--- src/rtl/u_ofdm_demap.sv ---
// U-OFDM receive demapper: rebuilds bipolar samples as pos[k]-neg[k]
// and streams them to the FFT sink; frame counter under UOFDM_DEMAP_FRAME_CNT_EN.
module u_ofdm_demap #(
    parameter int DW = 8,
    parameter int N  = 128,
    parameter int AW = 7
) (
    input  logic          clk,
    input  logic          reset,
    input  logic [DW-1:0] data_in,
    input  logic          in_valid,
    input  logic          in_sop,
    input  logic          sink_ready,
    output logic [DW:0]   sink_real,
    output logic [DW:0]   sink_imag,
    output logic          sink_valid,
    output logic          sink_sop,
    output logic          sink_eop,
    output logic          frame_drop,
    output logic          busy,
    output logic [15:0]   frame_cnt
);

    typedef enum logic [1:0] {
        IDLE,
        FILL_POS,
        FILL_NEG,
        DRAIN
    } state_t;

    localparam logic [AW-1:0] LAST = AW'(N - 1);

    state_t        state;
    logic [DW:0]   mem [N];
    logic [AW-1:0] wr_idx;
    logic [AW-1:0] rd_idx;
    logic [AW-1:0] rd_nxt;
    logic          start;
    logic          xfer;
    logic          wr_en;
    logic [AW-1:0] wr_addr;
    logic [DW:0]   wr_data;

    assign start     = in_valid && in_sop;
    assign xfer      = sink_valid && sink_ready;
    assign rd_nxt    = rd_idx + AW'(1);
    assign busy      = (state != IDLE);
    assign sink_imag = '0;

    // Write port: positive half stores zero-extended, negative half
    // reads the stored positive sample and writes back the difference.
    always_comb begin
        wr_en   = 1'b0;
        wr_addr = wr_idx;
        wr_data = {1'b0, data_in};
        case (state)
            IDLE: begin
                if (start) begin
                    wr_en   = 1'b1;
                    wr_addr = '0;
                end
            end
            FILL_POS: begin
                if (in_valid) begin
                    wr_en = 1'b1;
                    if (in_sop) wr_addr = '0;
                end
            end
            FILL_NEG: begin
                if (in_valid) begin
                    wr_en = 1'b1;
                    if (in_sop) wr_addr = '0;
                    else wr_data = mem[wr_idx] - {1'b0, data_in};
                end
            end
            default: ;
        endcase
    end

    // Sample storage, no reset needed: contents are always rewritten
    // before they are read out.
    always_ff @(posedge clk) begin
        if (wr_en) mem[wr_addr] <= wr_data;
    end

    // Frame FSM with registered sink outputs and drop pulse.
    always_ff @(posedge clk or negedge reset) begin
        if (!reset) begin
            state      <= IDLE;
            wr_idx     <= '0;
            rd_idx     <= '0;
            sink_real  <= '0;
            sink_valid <= 1'b0;
            sink_sop   <= 1'b0;
            sink_eop   <= 1'b0;
            frame_drop <= 1'b0;
        end else begin
            frame_drop <= 1'b0;
            case (state)
                IDLE: begin
                    if (start) begin
                        wr_idx <= AW'(1);
                        state  <= FILL_POS;
                    end
                end
                FILL_POS: begin
                    if (in_valid) begin
                        if (in_sop) begin
                            frame_drop <= 1'b1;
                            wr_idx     <= AW'(1);
                        end else if (wr_idx == LAST) begin
                            wr_idx <= '0;
                            state  <= FILL_NEG;
                        end else begin
                            wr_idx <= wr_idx + AW'(1);
                        end
                    end
                end
                FILL_NEG: begin
                    if (in_valid) begin
                        if (in_sop) begin
                            frame_drop <= 1'b1;
                            wr_idx     <= AW'(1);
                            state      <= FILL_POS;
                        end else if (wr_idx == LAST) begin
                            wr_idx     <= '0;
                            rd_idx     <= '0;
                            sink_real  <= mem[0];
                            sink_valid <= 1'b1;
                            sink_sop   <= 1'b1;
                            sink_eop   <= (LAST == '0);
                            state      <= DRAIN;
                        end else begin
                            wr_idx <= wr_idx + AW'(1);
                        end
                    end
                end
                DRAIN: begin
                    if (start) frame_drop <= 1'b1;
                    if (xfer) begin
                        if (sink_eop) begin
                            sink_valid <= 1'b0;
                            sink_sop   <= 1'b0;
                            sink_eop   <= 1'b0;
                            sink_real  <= '0;
                            state      <= IDLE;
                        end else begin
                            rd_idx    <= rd_nxt;
                            sink_real <= mem[rd_nxt];
                            sink_sop  <= 1'b0;
                            sink_eop  <= (rd_nxt == LAST);
                        end
                    end
                end
                default: state <= IDLE;
            endcase
        end
    end

`ifdef UOFDM_DEMAP_FRAME_CNT_EN
    // Completed-frame counter, advances on each eop transfer.
    always_ff @(posedge clk or negedge reset) begin
        if (!reset) frame_cnt <= '0;
        else if (xfer && sink_eop) frame_cnt <= frame_cnt + 16'd1;
    end
`else
    assign frame_cnt = 16'd0;
`endif

endmodule

--- config.mk ---
export PLATFORM = asap7
export DESIGN_NAME = u_ofdm_demap
export DESIGN_NICKNAME = d
export VERILOG_FILES = /design/src/rtl/u_ofdm_demap.sv
export SDC_FILE = /design/constraint.sdc
export NUM_CORES = 2
export LEC_CHECK = 0
export ABC_AREA = 1
export BUFFER_PORTS_ARGS = -buffer_cell BUFx2_ASAP7_75t_R
export CAP_MARGIN = 30
export CORE_MARGIN = 1
export CORE_UTILIZATION = 40
export CORNER = BC
export DETAILED_ROUTE_END_ITERATION = 12
export PLACE_DENSITY = 0.59
export SLEW_MARGIN = 20
export SYNTH_ARGS = -nofsm -noshare
export SYNTH_HDL_FRONTEND = slang
export SYNTH_SLANG_ARGS = --single-unit
--- constraint.sdc ---
# times in ps, capacitances in fF
create_clock -name clk -period 720 [get_ports clk]
set_input_delay 180 -clock clk [delete_from_list [all_inputs] [get_ports clk]]
set_output_delay 180 -clock clk [all_outputs]
set_load 2 [all_outputs]
==> results.toml <==
[run_status]
outcome = "finished clean"

[cells_and_area]
mostFrequentLayoutCell = "NOR2x1_ASAP7_75t_R"
final_core_utilization_pct = 41.01
antenna_cells = 0
layout.area.seq_um2 = 346.9
multi_input_comb_area_um2 = 640.1
final_layout_size_suffix_gt1_share_pct = 9.750
most-common-layout-cells = "1429 x NOR2x1_ASAP7_75t_R, 1406 x INVx1_ASAP7_75t_R, 1152 x DFFHQNx1_ASAP7_75t_R"
fillers = 13432
area_of_all_placed_cells_without_fillers_um2 = 1140
area_growth_pct = 2.006
num-nets-final = 8956

[route]
routed-via-count = 88875
drt-initial-drc-count = 1872
ant_nets = 0
drtPass1Iterations = 6
route.final.wire_length_mm = 36.92
drt-wirelength-per-cell_um = 3.853
routed-wl-m3_mm = 17.41
wl_m4_mm = 5.133
viasPerCell = 9.275
wl_m2_mm = 13.34
drc_errors = 0

[floorplanning]
io_pins = 52
std_cell_rows = 195
start_util_pct = 40.20
dieArea_um2 = 3010
design.core.area_um2 = 2781
chip_width_um = 54.86
fp.dieH_um = 54.86

[synth]
synth.distinct_cells = 46
synth_simple_gate_area_share_pct = 16.68
flop_and_latch_count_out_of_synthesis = 1181
yosys-top-cells-area = "DFFHQNx1_ASAP7_75t_R 30%, AOI21x1_ASAP7_75t_R 12%, NOR2x1_ASAP7_75t_R 11%"
yosys.area_share.adder_pct = 0.03000
yosysTopAreaCellShare_pct = 30.05
combinational_family_with_the_most_area_after_synthesis = "compound AO/OA/AOI/OAI gates"
synth_compound_gate_area_share_pct = 40.34
postSynthCellCount = 9340
synth_top_cell_by_area = "DFFHQNx1_ASAP7_75t_R"
synth_async_sr_flop_share_pct = 2.456
synth-xor-area-share_pct = 0.1761
synth.yosys.seq_area_share_pct = 31.04
netlist_area_um2 = 1118
synth_top_flop_cell = "DFFHQNx1_ASAP7_75t_R"
avgSynthCellArea_um2 = 0.1197
yosys_warnings = 1

[sta]
relSlewSlack_pct = 11.46
final_hold_viol_count = 0
worst_clock_skew_ps = 12.10
slew_viol_final = 0
worst_slew_pin_slew_ps = 283.3
min_period_over_period_pct = 95.49
max_clock_freq_mhz = 1454
final_period_minus_worst_setup_slack_ps = 687.5
grt_setup_unrepaired = "false"
fin_tns_setup_ps = 0
number_of_setup_violations_in_the_final_report = 0

[global_route]
grt_overflow = 0
globalRouteTotalUtil_pct = 14.13
largest_net_degree_at_the_start_of_global_routing = 106
grt_pass1_wl_mm = 50.80
grt_pass1_vias = 74521

[placement]
final_gp_congestion = 0.6139
dpl_cell_area_um2 = 1101
port-buffer-count = 26
detailed_place_hpwl_mm = 24.28

[clock_network]
clock_pin_slew_on_the_worst_setup_and_hold_paths_ps = 16
numClockSinks = 1181
clock_tree.root_cell = "BUFx16f_ASAP7_75t_R"
tritoncts = "done"
ctsLongestPathBuffers = 3
cts-buffers-inserted = 68
cts.repair.resized = 0
worst_skew_pair.late_latency_ps = 84
cts_setup_buffers = 0
h-tree-depth = 3
cts.hold.buffers_added = 0

[critical_path]
setup.worst_path.end = "mem[0][6]$_DFFE_PP_"
critPathMostFrequentCell = "AOI21x1_ASAP7_75t_R"
r2r-end = "mem[0][6]$_DFFE_PP_"
slowest_delay_ps = 84
r2r_setup_slack_ps = 32
critical_path.startpoint_type = "register"
critical_path.cell_chain = "INVx5 > BUFx6f > BUFx16f > NOR2x1 > OAI21x1 > AOI21x1 > OAI21x1 > AOI21x1 > OAI21x1 > INVx1 > NOR2x1 > NOR2x1 > INVx1 > FAx1 > NAND3x1 > OAI21x1 > AOI21x1 > XOR2x1 > AOI21x1 > BUFx6f > BUFx3 > AOI21x1"
path_max_fanout = 41
rr_worst_depth = 22
critPathLaunch = "wr_idx[0]$_DFFE_PN0P_"
critical-path-slowest-cell = "DFFASRHQNx1_ASAP7_75t_R"
end_kind = "register"
origin_of_the_critical_flop_to_flop_path = "wr_idx[0]$_DFFE_PN0P_"
worstSetupPathType = "reg -> reg"
worst-endpoint-required_ps = 785
worst_path_arrival_ps = 753

[job]
timing.max_cap.violations = 0

[power]
vdd_ir_drop_max_mv = 5.439
cellPowerDensity_nw_per_um2 = 8263
power_leakage_nw = 737.9

[hold_path]
type_of_the_most_critical_hold_path = "reg -> reg"
## state kept, by name, summed over array words and instances, names as in the netlist
register and cells:
frame_drop 1, sink_valid 1, sink_sop 1, sink_eop 1, mem 1152, state 2, wr_idx 7, sink_real 9
rd_idx 7
## Yosys cell counts (145+ instances only)
library cell and instances:
AO221x1_ASAP7_75t_R 145, DFFHQNx1_ASAP7_75t_R 1152, AOI22x1_ASAP7_75t_R 329, AO21x1_ASAP7_75t_R 641, OA21x2_ASAP7_75t_R 224, NOR2x1_ASAP7_75t_R 1434, OAI22x1_ASAP7_75t_R 220, AOI21x1_ASAP7_75t_R 1151
OAI21x1_ASAP7_75t_R 591, AND2x2_ASAP7_75t_R 166, BUFx2_ASAP7_75t_R 562, AO22x1_ASAP7_75t_R 452, NAND2x1_ASAP7_75t_R 246, INVx1_ASAP7_75t_R 1414
## power breakdown
part           leakage (nW)  internal (mW)  switching, mW
clock network          38.6           1.52          0.983
registers               191           2.63         0.0834
logic                   508           1.13           3.07
total                   738           5.29           4.14
## metal layers
metal	track usage, %	vias to the layer above	share of wire [%]
M1	-	30510	-
M2	33.52	50269	36
M3	28.26	7439	47
M4	4.413	639	14
M5	2.682	14	2.8
M6	0	4	0.022
M7	0.04735	-	0.038
## worst max-delay path, delay by kind of cell (launching register included)
kind | cells | cell delay, ps
AOI/OAI and AO/OA | 9 | 161
DFF | 1 | 84
buffers and inverters | 7 | 197
and+or+nand+nor | 4 | 91
xor gates and xnor gates | 1 | 18
adders and majority gates | 1 | 21
## kinds of logic (layout without fill, tap and decap cells)
group	after synthesis	count (layout)
other cells	2	54
compound gates	3820	3820
fa+ha+maj	2	2
flops	1181	1181
simple gates	2091	2091
buf+inv	2232	1835
xor+xnor	12	12
## worst min-delay path by stage
stage,endpoint,cells after the start,startpoint
6_report,rd_idx[5]$_DFFE_PN0P_,1,rd_idx[5]$_DFFE_PN0P_
5_1_grt,rd_idx[5]$_DFFE_PN0P_,1,rd_idx[5]$_DFFE_PN0P_
4_1_cts,rd_idx[5]$_DFFE_PN0P_,1,rd_idx[5]$_DFFE_PN0P_
3_5_place_dp,rd_idx[5]$_DFFE_PN0P_,1,rd_idx[5]$_DFFE_PN0P_
3_3_place_gp,rd_idx[5]$_DFFE_PN0P_,1,rd_idx[5]$_DFFE_PN0P_
2_1_floorplan,rd_idx[5]$_DFFE_PN0P_,1,rd_idx[5]$_DFFE_PN0P_
## through the flow
step | instances | setup slack [ps] | hold slack, ps | total power, mW
after floorplan | 9392 | 306.9 | 42.39 | 6.106
after global placement | 9453 | 83.73 | 44.45 | 6.894
after detailed placement | 9457 | 92.37 | 44.69 | 6.901
after CTS | 9580 | 81.63 | 45.05 | 9.331
after global routing | 9582 | 27.61 | 46.18 | 9.549
final | 9582 | 32.45 | 45.95 | 9.422
## cell type report
class | instances | share of cell area [%]
tap | 587 | 1.501
clock buffer | 109 | 3.220
tie | 54 | 0.2072
multi-input combinational | 5925 | 56.14
clock inverter | 14 | 0.1713
inverter | 1417 | 5.463
sequential | 1181 | 30.43
timing repair buffer | 295 | 2.875
No activity file was read; power rests on OpenSTA's default activity.
